File: config.mk
export PLATFORM = asap7
export DESIGN_NAME = vload_sequencer_flat
export DESIGN_NICKNAME = d
export VERILOG_FILES = /design/src/rtl/vec_pkg.sv /design/src/rtl/vload_sequencer_if.sv /design/src/rtl/vload_sequencer_packer.sv /design/src/rtl/vload_sequencer.sv /design/src/flat_wrapper.sv
export SDC_FILE = /design/constraint.sdc
export NUM_CORES = 1
export LEC_CHECK = 0
export BUFFER_PORTS_ARGS = -buffer_cell BUFx3_ASAP7_75t_R
export CORE_ASPECT_RATIO = 1.1
export CORE_MARGIN = 1
export CORE_UTILIZATION = 54
export CORNER = TC
export CTS_CLUSTER_DIAMETER = 5
export DETAILED_ROUTE_END_ITERATION = 16
export PLACE_DENSITY = 0.94
export SETUP_SLACK_MARGIN = 50.0
export SLEW_MARGIN = 40
export SYNTH_ARGS = -nofsm -noshare
export SYNTH_HDL_FRONTEND = slang
export SYNTH_SLANG_ARGS = --single-unit
File: constraint.sdc
# times in ps, capacitances in fF
create_clock -name clk -period 660 [get_ports clk]
set_input_delay 66 -clock clk [delete_from_list [all_inputs] [get_ports clk]]
set_output_delay 66 -clock clk [all_outputs]
set_load 1 [all_outputs]
File: src/rtl/vec_pkg.sv
// ----------------------------------------------------------------------------
// vec_pkg: shared constants, types and helpers for the vector load sequencer.
//   S         scalar / ROM word width
//   V         vector width, LANES = V/S lanes
//   DMEM_SIZE number of valid ROM words (addresses >= DMEM_SIZE are invalid)
// ----------------------------------------------------------------------------
package vec_pkg;

   localparam int S         = 32;
   localparam int V         = 192;
   localparam int LANES     = V / S;
   localparam int DMEM_SIZE = 30015;
   localparam int CNT_W     = $clog2(LANES + 1);
   localparam int IDX_W     = $clog2(LANES);

   typedef logic [S-1:0]     word_t;
   typedef logic [V-1:0]     vec_t;
   typedef logic [CNT_W-1:0] cnt_t;
   typedef logic [IDX_W-1:0] idx_t;

   typedef enum logic [1:0] {
      IDLE = 2'd0,
      LOAD = 2'd1,
      DONE = 2'd2
   } vload_state_e;

   // Requested lane count, with 0 and anything above LANES meaning a full vector.
   function automatic cnt_t eff_count(input cnt_t req_count);
      cnt_t n_v;
      if ((req_count == cnt_t'(0)) || (req_count > cnt_t'(LANES))) begin
         n_v = cnt_t'(LANES);
      end else begin
         n_v = req_count;
      end
      return n_v;
   endfunction

   // True when the word address lies inside the ROM.
   function automatic logic in_range(input word_t addr);
      return (addr < word_t'(DMEM_SIZE));
   endfunction

endpackage

File: src/rtl/vload_sequencer_if.sv
// ----------------------------------------------------------------------------
// vload_sequencer_if: request and response handshakes of the sequencer.
//   req_*  : load request (valid/ready, base, stride, count)
//   resp_* : packed vector response (valid/ready, data, err)
//   master : decode stage / consumer side;  slave : the sequencer
// ----------------------------------------------------------------------------
interface vload_sequencer_if;
   import vec_pkg::*;

   logic  req_valid;
   logic  req_ready;
   word_t req_base;
   word_t req_stride;
   cnt_t  req_count;
   logic  resp_valid;
   logic  resp_ready;
   vec_t  resp_data;
   logic  resp_err;

   modport master (
      output req_valid, req_base, req_stride, req_count, resp_ready,
      input  req_ready, resp_valid, resp_data, resp_err
   );

   modport slave (
      input  req_valid, req_base, req_stride, req_count, resp_ready,
      output req_ready, resp_valid, resp_data, resp_err
   );
endinterface

File: src/rtl/vload_sequencer_packer.sv
// ----------------------------------------------------------------------------
// vlane_packer: V-bit accumulator that drops one S-bit word into lane idx.
//   clk, rst_n : clock, async active-low reset
//   clr        : zero the whole vector (start of load / response taken)
//   wr_en      : write word into lane idx
//   idx, word  : lane index and word to write
//   data       : accumulated vector (registered)
// ----------------------------------------------------------------------------
module vlane_packer
   import vec_pkg::*;
(
   input  logic  clk,
   input  logic  rst_n,
   input  logic  clr,
   input  logic  wr_en,
   input  idx_t  idx,
   input  word_t word,
   output vec_t  data
);

   vec_t data_r;

   // Lane accumulator: clear takes priority over a lane write.
   always_ff @(posedge clk or negedge rst_n) begin
      if (!rst_n) begin
         data_r <= {V{1'b0}};
      end else if (clr) begin
         data_r <= {V{1'b0}};
      end else if (wr_en && (idx < idx_t'(LANES))) begin
         data_r[idx*S +: S] <= word;
      end else begin
         data_r <= data_r;
      end
   end

   assign data = data_r;

endmodule

File: src/rtl/vload_sequencer.sv
// ----------------------------------------------------------------------------
// vload_sequencer: walks a strided word-address sequence through the data ROM,
// one read per cycle, and packs the words into a V-bit vector.
//   clk, rst_n : clock, async active-low reset
//   bus        : request/response handshakes (slave side)
//   rom_addr   : ROM word address (0 outside LOAD or when out of range)
//   rom_rd     : ROM read data, only the low S bits are meaningful
//   busy       : FSM is not IDLE
// ----------------------------------------------------------------------------
module vload_sequencer
   import vec_pkg::*;
(
   input  logic              clk,
   input  logic              rst_n,
   vload_sequencer_if.slave  bus,
   output word_t             rom_addr,
   input  vec_t              rom_rd,
   output logic              busy
);

   vload_state_e state_r;
   word_t        cur_addr_r;
   word_t        stride_r;
   cnt_t         count_r;
   idx_t         idx_r;
   logic         err_r;
   logic         req_ready_r;
   logic         resp_valid_r;
   logic         busy_r;
   word_t        rom_addr_r;

   word_t        next_addr_s;
   logic         cur_ok_s;
   logic         accept_s;
   logic         taken_s;
   logic         lane_wr_s;
   word_t        lane_word_s;
   logic         unused_rom_hi_s;

   assign next_addr_s = cur_addr_r + stride_r;
   assign cur_ok_s    = in_range(cur_addr_r);
   assign accept_s    = (state_r == IDLE) && bus.req_valid;
   assign taken_s     = (state_r == DONE) && bus.resp_ready;
   assign lane_wr_s   = (state_r == LOAD);
   // Out-of-range lanes are written as zero so a stale ROM value never leaks in.
   assign lane_word_s = cur_ok_s ? rom_rd[S-1:0] : word_t'(0);
   assign unused_rom_hi_s = ^rom_rd[V-1:S];

   // Sequencer FSM, address generator and registered outputs.
   always_ff @(posedge clk or negedge rst_n) begin
      if (!rst_n) begin
         state_r      <= IDLE;
         cur_addr_r   <= word_t'(0);
         stride_r     <= word_t'(0);
         count_r      <= cnt_t'(0);
         idx_r        <= idx_t'(0);
         err_r        <= 1'b0;
         req_ready_r  <= 1'b1;
         resp_valid_r <= 1'b0;
         busy_r       <= 1'b0;
         rom_addr_r   <= word_t'(0);
      end else begin
         case (state_r)
            IDLE: begin
               if (bus.req_valid) begin
                  cur_addr_r  <= bus.req_base;
                  stride_r    <= bus.req_stride;
                  count_r     <= eff_count(bus.req_count);
                  idx_r       <= idx_t'(0);
                  err_r       <= 1'b0;
                  req_ready_r <= 1'b0;
                  busy_r      <= 1'b1;
                  // rom_addr is registered, so the lane-0 address is set up here.
                  rom_addr_r  <= in_range(bus.req_base) ? bus.req_base : word_t'(0);
                  state_r     <= LOAD;
               end else begin
                  state_r     <= IDLE;
               end
            end
            LOAD: begin
               if (!cur_ok_s) begin
                  err_r <= 1'b1;
               end else begin
                  err_r <= err_r;
               end
               idx_r      <= idx_r + idx_t'(1);
               cur_addr_r <= next_addr_s;
               if (cnt_t'(idx_r) == (count_r - cnt_t'(1))) begin
                  resp_valid_r <= 1'b1;
                  rom_addr_r   <= word_t'(0);
                  state_r      <= DONE;
               end else begin
                  rom_addr_r   <= in_range(next_addr_s) ? next_addr_s : word_t'(0);
                  state_r      <= LOAD;
               end
            end
            DONE: begin
               if (bus.resp_ready) begin
                  resp_valid_r <= 1'b0;
                  req_ready_r  <= 1'b1;
                  busy_r       <= 1'b0;
                  state_r      <= IDLE;
               end else begin
                  state_r      <= DONE;
               end
            end
            default: begin
               state_r      <= IDLE;
               req_ready_r  <= 1'b1;
               resp_valid_r <= 1'b0;
               busy_r       <= 1'b0;
               rom_addr_r   <= word_t'(0);
            end
         endcase
      end
   end

   vlane_packer u_packer (
      .clk   (clk),
      .rst_n (rst_n),
      .clr   (accept_s | taken_s),
      .wr_en (lane_wr_s),
      .idx   (idx_r),
      .word  (lane_word_s),
      .data  (bus.resp_data)
   );

   assign bus.req_ready  = req_ready_r;
   assign bus.resp_valid = resp_valid_r;
   assign bus.resp_err   = err_r;
   assign rom_addr       = rom_addr_r;
   assign busy           = busy_r;

endmodule

File: src/flat_wrapper.sv
// flat-port wrapper written by rule: the top's interface ports become plain ports
module vload_sequencer_flat import vec_pkg::*;
  (clk, rst_n, rom_addr, rom_rd, busy, bus_req_valid, bus_req_base, bus_req_stride, bus_req_count, bus_resp_ready, bus_req_ready, bus_resp_valid, bus_resp_data, bus_resp_err);
  vload_sequencer_if bus_i ();
  input  logic clk;
  input  logic rst_n;
  output word_t rom_addr;
  input  vec_t rom_rd;
  output logic busy;
  input wire logic [$bits(bus_i.req_valid)-1:0] bus_req_valid;
  input wire logic [$bits(bus_i.req_base)-1:0] bus_req_base;
  input wire logic [$bits(bus_i.req_stride)-1:0] bus_req_stride;
  input wire logic [$bits(bus_i.req_count)-1:0] bus_req_count;
  input wire logic [$bits(bus_i.resp_ready)-1:0] bus_resp_ready;
  output wire logic [$bits(bus_i.req_ready)-1:0] bus_req_ready;
  output wire logic [$bits(bus_i.resp_valid)-1:0] bus_resp_valid;
  output wire logic [$bits(bus_i.resp_data)-1:0] bus_resp_data;
  output wire logic [$bits(bus_i.resp_err)-1:0] bus_resp_err;
  assign bus_i.req_valid = bus_req_valid;
  assign bus_i.req_base = bus_req_base;
  assign bus_i.req_stride = bus_req_stride;
  assign bus_i.req_count = bus_req_count;
  assign bus_i.resp_ready = bus_resp_ready;
  assign bus_req_ready = bus_i.req_ready;
  assign bus_resp_valid = bus_i.resp_valid;
  assign bus_resp_data = bus_i.resp_data;
  assign bus_resp_err = bus_i.resp_err;
  vload_sequencer u_core (.clk(clk), .rst_n(rst_n), .bus(bus_i), .rom_addr(rom_addr), .rom_rd(rom_rd), .busy(busy));
endmodule
==> results.json, run 1 <==
{
  "status": "completed",
  "crit_required_ps": 737,
  "pwr_density_cell_nw_per_um2": 9180,
  "floorplan.rows": 78,
  "root_buffer": "BUFx4_ASAP7_75t_R",
  "groute.usage.overall_pct": 14.4,
  "synth_compound_gate_area_share_pct": 23.6,
  "hold_path.class": "input port to flip-flop",
  "antenna_violating_nets_post_route": 0,
  "flow.area_growth_from_synthesis_pct": 26.2,
  "synth_comb_area_leader": "compound AO/OA/AOI/OAI gates",
  "critical-path-slowest-cell": "DFFASRHQNx1_ASAP7_75t_R",
  "synth-simple-area-share_pct": 12.3,
  "design_area_um2": 279,
  "synth_area_um2": 221,
  "worst_path_dominant_cell_family": "simple AND/OR/NAND/NOR gates",
  "max_slew_margin_pct": 38.6,
  "cts.repair_timing.setup_buffer_count": 0,
  "n_fill_cell": 1604,
  "routed_via_density": 7.91,
  "wire_per_inst_um": 2.63,
  "drt_m2_wl_um": 1630,
  "post_synth_most_frequent_cells": "DFFASRHQNx1_ASAP7_75t_R (283), INVx1_ASAP7_75t_R (249), AO32x1_ASAP7_75t_R (158)",
  "register_area_um2": 107,
  "rsz0062_at_grt": "false",
  "largest_clock_skew_in_the_final_design_ps": 8.29,
  "drv_cap": 0,
  "path_cells": "NOR2x1 > FAx1 > MAJx2 > OA211x2 > NOR3x1 > AO221x2 > AO21x1 > XOR2x2 > OR5x1 > NOR3x1 > AND5x2 > AO21x2",
  "number_of_global_route_vias_before_repair": 16500,
  "initial_utilization_pct": 54.7,
  "synthesis_warnings": 1,
  "placed_cell_area_um2": 262,
  "clock_tree_from_tritoncts": "built",
  "dieArea_um2": 495,
  "die_w_um": 21.3,
  "starting_drt_drc_count": 466,
  "insertedDiodeCount": 0,
  "postSynthAreaPerCell_um2": 0.149,
  "worstPathMaxFanout": 14,
  "routed-wl-m3_um": 3160,
  "placement.io_buffers": 313,
  "max_slew.worst_pin.slew_ps": 196,
  "post_synth_num_cell_types": 53,
  "synth_area_leaders": "DFFASRHQNx1_ASAP7_75t_R (48%), AO32x1_ASAP7_75t_R (8.3%), INVx1_ASAP7_75t_R (4.9%)",
  "clock_sink_count": 283,
  "drive_gt1_share_pct": 36.0,
  "tritoncts.num_buffers": 38,
  "final_min_period_over_clock_period_pct": 83.9,
  "cts.repair.resized": 0,
  "layout.nets": 2417,
  "power.static_leakage_nw": 214,
  "first_pass_iters": 7,
  "cpMostUsedCell": "NOR3x1_ASAP7_75t_R",
  "maximum_level_of_the_cts_h_tree": 2,
  "synth-adder-area-share_pct": 1.28,
  "synthDominantCellAreaShare_pct": 48.5,
  "route.m4.wl_um": 1110,
  "multi_input_comb_area_um2": 93.3,
  "wirelength_um": 6140,
  "xor_and_xnor_fraction_of_the_mapped_netlist_area_pct": 4.95,
  "synthArstFlopShare_pct": 100,
  "detailed_place_hpwl_um": 4330,
  "fin_crit_ps": 554,
  "worst_setup_hold_path_clk_slew_ps": 15,
  "synth_cells": 1488,
  "overall_die_height_um": 23.2,
  "hold_viol_final": 0,
  "worstSetupEndpointType": "flip-flop",
  "synth_flop_cell": "DFFASRHQNx1_ASAP7_75t_R",
  "fmax_mhz": 1800,
  "clk_path_buf_depth": 3,
  "synthDominantAreaCellType": "DFFASRHQNx1_ASAP7_75t_R",
  "fin_worst_hold_slack_ps": 7.27,
  "yosys_register_bits": 283,
  "remaining_drc_errors": 0,
  "pin_count": 491,
  "synth-seq-area-share_pct": 48.5,
  "grt_max_degree": 75,
  "final.setup.tns_ps": 0,
  "timing.critical_path.from_type": "flip-flop",
  "grt-ovfl-total": 0,
  "cp_slowest_stage_delay_ps": 83,
  "worst-path-buf-inv": 0,
  "globalplace.congestion": 0.596,
  "vias": 18400,
  "worstPathArrival_ps": 631,
  "yosys.cell_count.top_type": "DFFASRHQNx1_ASAP7_75t_R",
  "slew_viol_final": 0,
  "r2r_setup_slack_ps": 106,
  "setup.worst_path.class": "flip-flop to flip-flop",
  "vdd.ir_drop.worst_v": 0.00439,
  "grt_pass1_wl_um": 9100,
  "finalSetupViolations": 0,
  "clk-insertion-delay-late_ps": 100,
  "design.core.area_um2": 405
}
-- worst reg2reg max path, delay by kind of cell (launching register included) --
family	cells	stage delay [ps]
and+or+nand+nor	5	191
adders and majority gates	2	75
xor gates and xnor gates	1	31
AOI/OAI and AO/OA	4	153
DFF	1	83
-- cell usage in the layout (no fill, tap or decap), types with 4 or more instances in the layout --
cell type                instances
AND2x2_ASAP7_75t_R              33
AND3x1_ASAP7_75t_R              45
AND4x1_ASAP7_75t_R              14
AND5x1_ASAP7_75t_R               5
AO211x2_ASAP7_75t_R              6
AO21x1_ASAP7_75t_R              94
AO21x2_ASAP7_75t_R              11
AO22x1_ASAP7_75t_R               8
AO32x1_ASAP7_75t_R             157
AOI211x1_ASAP7_75t_R             6
AOI21x1_ASAP7_75t_R              9
BUFx10_ASAP7_75t_R               5
BUFx2_ASAP7_75t_R              106
BUFx3_ASAP7_75t_R              328
BUFx4_ASAP7_75t_R                6
BUFx6f_ASAP7_75t_R              13
BUFx8_ASAP7_75t_R               39
DFFASRHQNx1_ASAP7_75t_R        283
INVx1_ASAP7_75t_R              249
MAJx2_ASAP7_75t_R               19
NAND2x1_ASAP7_75t_R             83
NOR2x1_ASAP7_75t_R              50
NOR3x1_ASAP7_75t_R               4
OA211x2_ASAP7_75t_R             15
OA21x2_ASAP7_75t_R              48
OA22x2_ASAP7_75t_R              27
OAI21x1_ASAP7_75t_R             15
OAI22x1_ASAP7_75t_R             33
OR2x2_ASAP7_75t_R               26
OR3x1_ASAP7_75t_R               11
OR4x1_ASAP7_75t_R                8
OR5x1_ASAP7_75t_R                7
TIEHIx1_ASAP7_75t_R            283
TIELOx1_ASAP7_75t_R             17
XNOR2x2_ASAP7_75t_R             24
XOR2x2_ASAP7_75t_R              41
-- final timing paths --
check                      cells past startpoint           startpoint                        end
setup / recovery                              12   u_core.stride_r[0]        u_core.rom_addr[14]
hold / removal                                 3   bus_req_stride[27]        u_core.stride_r[27]
setup reg to reg                              12   u_core.stride_r[0]        u_core.rom_addr[14]
hold reg to reg                                1  u_core.bus.resp_err        u_core.bus.resp_err
max in group asynchronous                      6                rst_n   u_core.u_packer.data[95]
min in group asynchronous                      4                rst_n  u_core.u_packer.data[173]
-- final cells by class --
| type | instances | share of cell area (%) |
|---|---|---|
| clock buffer | 51 | 2.87 |
| clock inverter | 11 | 0.616 |
| inverter | 249 | 3.90 |
| multi-input combinational | 829 | 33.4 |
| sequential | 283 | 38.4 |
| tap | 156 | 1.63 |
| tie | 300 | 4.70 |
| timing repair buffer | 452 | 14.4 |
-- stage by stage --
stage          setup slack, ps  util, %  power (mW)  std cells
2_1_floorplan              171        -        1.89       1786
6_report                   106     69.0        2.56       2331
3_3_place_gp               121     63.8        2.01       2148
4_1_cts                    108     68.4        2.53       2304
3_5_place_dp               116     64.6        2.09       2168
5_1_grt                   93.9     69.0        2.63       2331
-- routing by layer --
metal / vias up / GRT usage (%)
M7: - / 0
M6: 0 / 0
M5: 2 / 3.52
M4: 283 / 4.38
M3: 2216 / 31.3
M2: 9764 / 31.0
M1: 6182 / -
-- flip-flops by register name (all words and copies together), names as in the netlist --
signal and count:
u_core.u_packer.data 192, u_core.cur_addr_r 32, u_core.stride_r 32, u_core.rom_addr 15, u_core.count_r 3, u_core.idx_r 3
u_core.state_r 2, u_core.bus.req_ready 1, u_core.bus.resp_err 1, u_core.bus.resp_valid 1, u_core.busy 1
-- cells by family (layout without fill, tap and decap cells) --
logic type               count (synthesis)  after routing
AO/OA/AOI/OAI                          445            445
buffers and inverters                  374            763
AND/OR/NAND/NOR                        295            295
flip-flops                             283            283
XOR/XNOR                                68             68
adder cells (fa/ha/maj)                 21             21
other                                    2            300
-- report_power, final --
group	leakage (nW)	switching [mW]	total [mW]	internal (mW)
Combinational	159	0.788	1.55	0.766
Sequential	42.5	0.126	0.572	0.446
Clock	12.0	0.199	0.438	0.238
-- repair_timing --
action | CTS | global route
setup endpoints to repair | 0 | 0
hold buffers | 74 | 26
endpoints found under the hold margin | 300 | 29
(Power assumes the default switching activity.)
==> run 2: changes to the inputs <==
- CORE_UTILIZATION: 54 -> 49
- PLACE_DENSITY: 0.94 -> 0.9
- clock period: 660 -> 480 ps (I/O delays scaled with it)
==> run 2 against run 1 <==
Compared with the run above: the flow now finishes with violations (negative setup slack); total power is 56% higher; routed wire length is 13% higher; worst setup slack worse by 110 ps; fmax is 14% higher; clock skew is 1.5 ps higher; critical endpoint is now u_core.rom_addr[12]; largest power group unchanged.
==> results.json, run 2 (synthesis gave the netlist of run 1 again) <==
{
  "status": "finished with violations",
  "violated_checks": "negative setup slack",
  "worstPathArrival_ps": 552,
  "hold_path.class": "input port to flip-flop",
  "routed_via_density": 7.81,
  "pin_count": 491,
  "max_slew.worst_pin.slew_ps": 169,
  "remaining_drc_errors": 0,
  "worst_hold_startpoint": "bus_req_base[26]",
  "groute.usage.overall_pct": 13.8,
  "setup.worst_path.class": "flip-flop to flip-flop",
  "worst_setup_hold_path_clk_slew_ps": 11,
  "root_buffer": "BUFx8_ASAP7_75t_R",
  "clk_path_buf_depth": 3,
  "power_switching_mw": 1.67,
  "timing.critical_path.from_type": "flip-flop",
  "insertedDiodeCount": 0,
  "r2r_setup_slack_ps": -6,
  "worst_setup_sp": "u_core.stride_r[10]",
  "rr_startpoint": "u_core.stride_r[10]",
  "fmax_mhz": 2060,
  "pwr_density_cell_nw_per_um2": 13100,
  "design.core.area_um2": 447,
  "fin_worst_hold_slack_ps": 5.57,
  "grt_util_m4_pct": 4.81,
  "tritoncts.num_buffers": 35,
  "combPwrFrac_pct": 59.2,
  "grt-ovfl-total": 0,
  "power.static_leakage_nw": 264,
  "grt_pass1_wl_um": 9530,
  "final_min_period_over_clock_period_pct": 101,
  "clock_sink_count": 283,
  "floorplan.rows": 82,
  "wire_per_inst_um": 2.81,
  "crit_required_ps": 546,
  "starting_drt_drc_count": 647,
  "worstSetupEndpointType": "flip-flop",
  "overall_die_height_um": 24.3,
  "post-route-util_pct": 68.1,
  "clock_tree_from_tritoncts": "built",
  "globalplace.congestion": 0.613,
  "final_common_cell": "BUFx3_ASAP7_75t_R",
  "clk-insertion-delay-late_ps": 90,
  "die_w_um": 22.3,
  "initial_utilization_pct": 49.5,
  "vias": 19300,
  "pre_cts_ws_ps": -14.0,
  "number_of_global_route_vias_before_repair": 16900,
  "vdd.ir_drop.worst_v": 0.00507,
  "detailed_place_hpwl_um": 4320,
  "slew_viol_final": 0,
  "largest_register_ffs": 192,
  "top_library_cells_by_usage_in_the_layout_fill_and_taps_aside": "BUFx3_ASAP7_75t_R (391), DFFASRHQNx1_ASAP7_75t_R (283), TIEHIx1_ASAP7_75t_R (283)",
  "finalSetupViolations": 12,
  "max_slew_margin_pct": 47.2,
  "first_pass_iters": 4,
  "sw_frac_of_total_pct": 41.7,
  "placement.io_buffers": 313,
  "largest_clock_skew_in_the_final_design_ps": 9.75,
  "worstPathMaxFanout": 7,
  "hold_viol_final": 0,
  "top_usage_layer": "M3",
  "setup_slack_ps": -6.22,
  "grt.m3_usage_pct": 29.9,
  "grt_max_degree": 106,
  "wirelength_um": 6950,
  "power.share.sequential_pct": 18.5,
  "clock_power_share_pct": 22.4,
  "p_int_mw": 2.33,
  "dieArea_um2": 541,
  "globalRoutem2Util_pct": 29.2,
  "fin_crit_ps": 486,
  "drv_cap": 0,
  "rsz0062_at_grt": "true",
  "antenna_violating_nets_post_route": 0,
  "drive_gt1_share_pct": 41.2,
  "layout.nets": 2551,
  "flow.area_growth_from_synthesis_pct": 37.6,
  "maximum_level_of_the_cts_h_tree": 2
}
==> run 2: cell type report <==
cell class | instances | area, um2
Clock buffer | 41 | 11.7
Clock inverter | 19 | 3.73
Fill cell | 1600 | 143
Inverter | 249 | 10.9
Multi-Input combinational cell | 830 | 95.6
Sequential cell | 283 | 107
Tap cell | 164 | 4.78
Tie cell | 300 | 13.1
Timing Repair Buffer | 588 | 57.3
==> run 2: worst max-delay path: stages, from the launching register on <==
cell	delay [ps]
DFFASRHQNx1_ASAP7_75t_R	79
XNOR2x1_ASAP7_75t_R	38
OR5x1_ASAP7_75t_R	48
AO21x1_ASAP7_75t_R	27
OA211x2_ASAP7_75t_R	41
OA21x2_ASAP7_75t_R	31
OA211x2_ASAP7_75t_R	34
OR5x1_ASAP7_75t_R	51
NOR3x1_ASAP7_75t_R	32
AND5x2_ASAP7_75t_R	53
AO21x2_ASAP7_75t_R	27
==> run 2: power by group through the flow <==
stage	logic, mW	clock network [mW]	registers [mW]
6_report	2.37	0.894	0.739
3_3_place_gp	2.19	0	0.748
4_1_cts	2.31	0.890	0.738
3_5_place_dp	2.23	0	0.751
5_1_grt	2.43	0.920	0.746
2_1_floorplan	1.88	0	0.718
==> run 2: repair_timing <==
item,4_1_cts,5_1_grt
endpoints found under the hold margin,326,48
hold buffers,113,23
pin swaps,37,139
setup buffers,10,16
resized for setup,24,116
endpoints found under the setup margin,200,190
cloned,3,24
==> run 2: path summary, 6_finish.rpt <==
| check | end | cells after the start |
|---|---|---|
| max | u_core.rom_addr[12] | 10 |
| min | u_core.cur_addr_r[26] | 3 |
| max reg2reg | u_core.rom_addr[12] | 10 |
| min reg2reg | u_core.bus.resp_err | 1 |
| max in group asynchronous | u_core.u_packer.data[60] | 6 |
| min in group asynchronous | u_core.u_packer.data[75] | 4 |
==> run 2: layer usage <==
metal / wire, um / vias to the layer above / share of wire (%)
M2: 1820 / 10200 / 26
M6: 4 / 0 / 0.058
M4: 1200 / 305 / 17
M3: 3630 / 2339 / 52
M7: 0 / - / 0
M1: - / 6453 / -
M5: 284 / 7 / 4.1
==> run 2: metrics by stage <==
| step | cell area, um2 | setup TNS, ps | power, mW | cells |
|---|---|---|---|---|
| 2_1_floorplan | 234 | 0 | 2.60 | 1786 |
| 5_1_grt | 305 | -168 | 4.10 | 2474 |
| 3_3_place_gp | 265 | -145 | 2.93 | 2220 |
| 3_5_place_dp | 265 | -177 | 2.98 | 2224 |
| 4_1_cts | 292 | -1.55 | 3.93 | 2410 |
| 6_report | 305 | -31.5 | 4.00 | 2474 |
==> run 3: changes to the inputs <==
- BUFFER_PORTS_ARGS: -buffer_cell BUFx3_ASAP7_75t_R -> -buffer_cell BUFx2_ASAP7_75t_R
- CORE_ASPECT_RATIO: 1.1 -> 0.9
- SKIP_CTS_REPAIR_TIMING: default -> 1
==> run 3 against run 2 <==
Compared with the run above: the run still ends with negative setup slack unresolved; non-clock buffer count shrank 15; design area down 1.2%; total power grew 1.3%; utilization is 0.75 points lower; critical path type unchanged; highest routed layer is now M7.
==> results.json, run 3 (synthesis gave the netlist of run 1 again) <==
{
  "maximum_level_of_the_cts_h_tree": 2,
  "clock_tree_from_tritoncts": "built",
  "worstPathMaxFanout": 7,
  "top_library_cells_by_usage_in_the_layout_fill_and_taps_aside": "BUFx2_ASAP7_75t_R (427), DFFASRHQNx1_ASAP7_75t_R (283), TIEHIx1_ASAP7_75t_R (283)",
  "first_pass_iters": 4,
  "flow.area_growth_from_synthesis_pct": 36.0,
  "clk-insertion-delay-late_ps": 94,
  "detailed_place_hpwl_um": 4260,
  "overall_die_height_um": 22.2,
  "starting_drt_drc_count": 596,
  "post_layout_nonfiller_instances": 2451,
  "r2r_setup_slack_ps": -17,
  "crit_required_ps": 547,
  "wire_per_inst_um": 2.82,
  "tritoncts.num_buffers": 37,
  "layout.nets": 2538,
  "timing.critical_path.from_type": "flip-flop",
  "max_slew_margin_pct": 45.7,
  "hold_path.class": "input port to flip-flop",
  "dieArea_um2": 541,
  "placed_cells_incl_taps": 2209,
  "root_buffer": "BUFx8_ASAP7_75t_R",
  "antenna_violating_nets_post_route": 0,
  "violated_checks": "negative setup slack",
  "clock_sink_count": 283,
  "grt_max_degree": 63,
  "post-route-util_pct": 67.4,
  "vdd.ir_drop.worst_v": 0.00608,
  "pre_cts_ws_ps": -15.4,
  "finalSetupViolations": 15,
  "routed_via_density": 8.04,
  "pwr_density_cell_nw_per_um2": 13500,
  "worstPathArrival_ps": 564,
  "fmax_mhz": 2010,
  "largest_register_ffs": 192,
  "worst_setup_hold_path_clk_slew_ps": 11,
  "grt-ovfl-total": 0,
  "hold_viol_final": 0,
  "fin_crit_ps": 497,
  "insertedDiodeCount": 0,
  "power.static_leakage_nw": 249,
  "max_slew.worst_pin.slew_ps": 174,
  "rsz0062_at_grt": "true",
  "die_w_um": 24.4,
  "number_of_global_route_vias_before_repair": 16100,
  "globalplace.congestion": 0.583,
  "vias": 19700,
  "largest_clock_skew_in_the_final_design_ps": 11.3,
  "slew_viol_final": 0,
  "floorplan.rows": 74,
  "final_min_period_over_clock_period_pct": 104,
  "placement.io_buffers": 313,
  "design.core.area_um2": 447,
  "final_common_cell": "BUFx2_ASAP7_75t_R",
  "initial_utilization_pct": 49.5,
  "final.setup.tns_ps": -164,
  "setup_slack_ps": -17.0,
  "groute.usage.overall_pct": 12.6,
  "n_fill_cell": 1532,
  "drv_cap": 0,
  "status": "finished with violations",
  "grt_pass1_wl_um": 8730,
  "worstSetupEndpointType": "flip-flop",
  "wirelength_um": 6910,
  "clk_path_buf_depth": 3,
  "drive_gt1_share_pct": 41.1,
  "setup.worst_path.class": "flip-flop to flip-flop",
  "pin_count": 491,
  "remaining_drc_errors": 0
}
==> run 3: changes by cell type in the layout (fill, tap and decap cells not counted), sizes merged <==
cell	before	now
BUF	629	619
INV	260	262
CKINVDC	8	9
==> run 3: per-stage QoR <==
stage	hold slack (ps)	total power [mW]	area, um2
after global placement	57.3	2.88	259
after CTS	-44.9	3.91	278
after global routing	-1.68	4.14	301
after floorplan	21.3	2.60	234
after detailed placement	53.6	2.95	261
final	4.13	4.05	301
==> run 3: path summary, 6_finish.rpt <==
check                               startpoint                        end  depth (start not counted)
setup / recovery            u_core.stride_r[8]         u_core.rom_addr[9]                         10
hold / removal                bus_req_base[18]      u_core.cur_addr_r[18]                          3
setup reg to reg            u_core.stride_r[8]         u_core.rom_addr[9]                         10
hold reg to reg            u_core.bus.resp_err        u_core.bus.resp_err                          1
max in group asynchronous                rst_n  u_core.u_packer.data[188]                          6
min in group asynchronous                rst_n  u_core.u_packer.data[170]                          4
==> run 3: per-layer routing <==
layer,GRT usage (%),wire (um),up-vias
M7,0,6,-
M6,0,7,4
M5,3.20,348,10
M4,4.83,1270,367
M3,26.2,3490,2487
M2,27.6,1780,10400
M1,-,-,6435
==> run 3: final cells by class <==
class                   instances  area, um2  share of cell area [%]
flip-flops and latches        283        107                    35.7
repair buffers                573       52.7                    17.5
clock inverters                22       4.51                    1.50
inverters                     249       10.9                    3.62
tie cells                     300       13.1                    4.36
clock buffers                  46       12.4                    4.12
well taps                     148       4.32                    1.43
multi-input cells             830       95.6                    31.8
==> run 3: power breakdown <==
part	switching [mW]	internal (mW)
Sequential	0.119	0.614
Combinational	1.20	1.16
Clock	0.379	0.573
Total	1.70	2.35
==> run 3: worst max-delay path: stages, from the launching register on <==
cell                     delay [ps]
DFFASRHQNx1_ASAP7_75t_R          84
AND2x4_ASAP7_75t_R               35
OR5x1_ASAP7_75t_R                48
AO21x1_ASAP7_75t_R               29
OA211x2_ASAP7_75t_R              40
OA21x2_ASAP7_75t_R               29
OA211x2_ASAP7_75t_R              34
OR5x1_ASAP7_75t_R                49
NOR3x1_ASAP7_75t_R               32
AND5x2_ASAP7_75t_R               57
AO21x2_ASAP7_75t_R               27
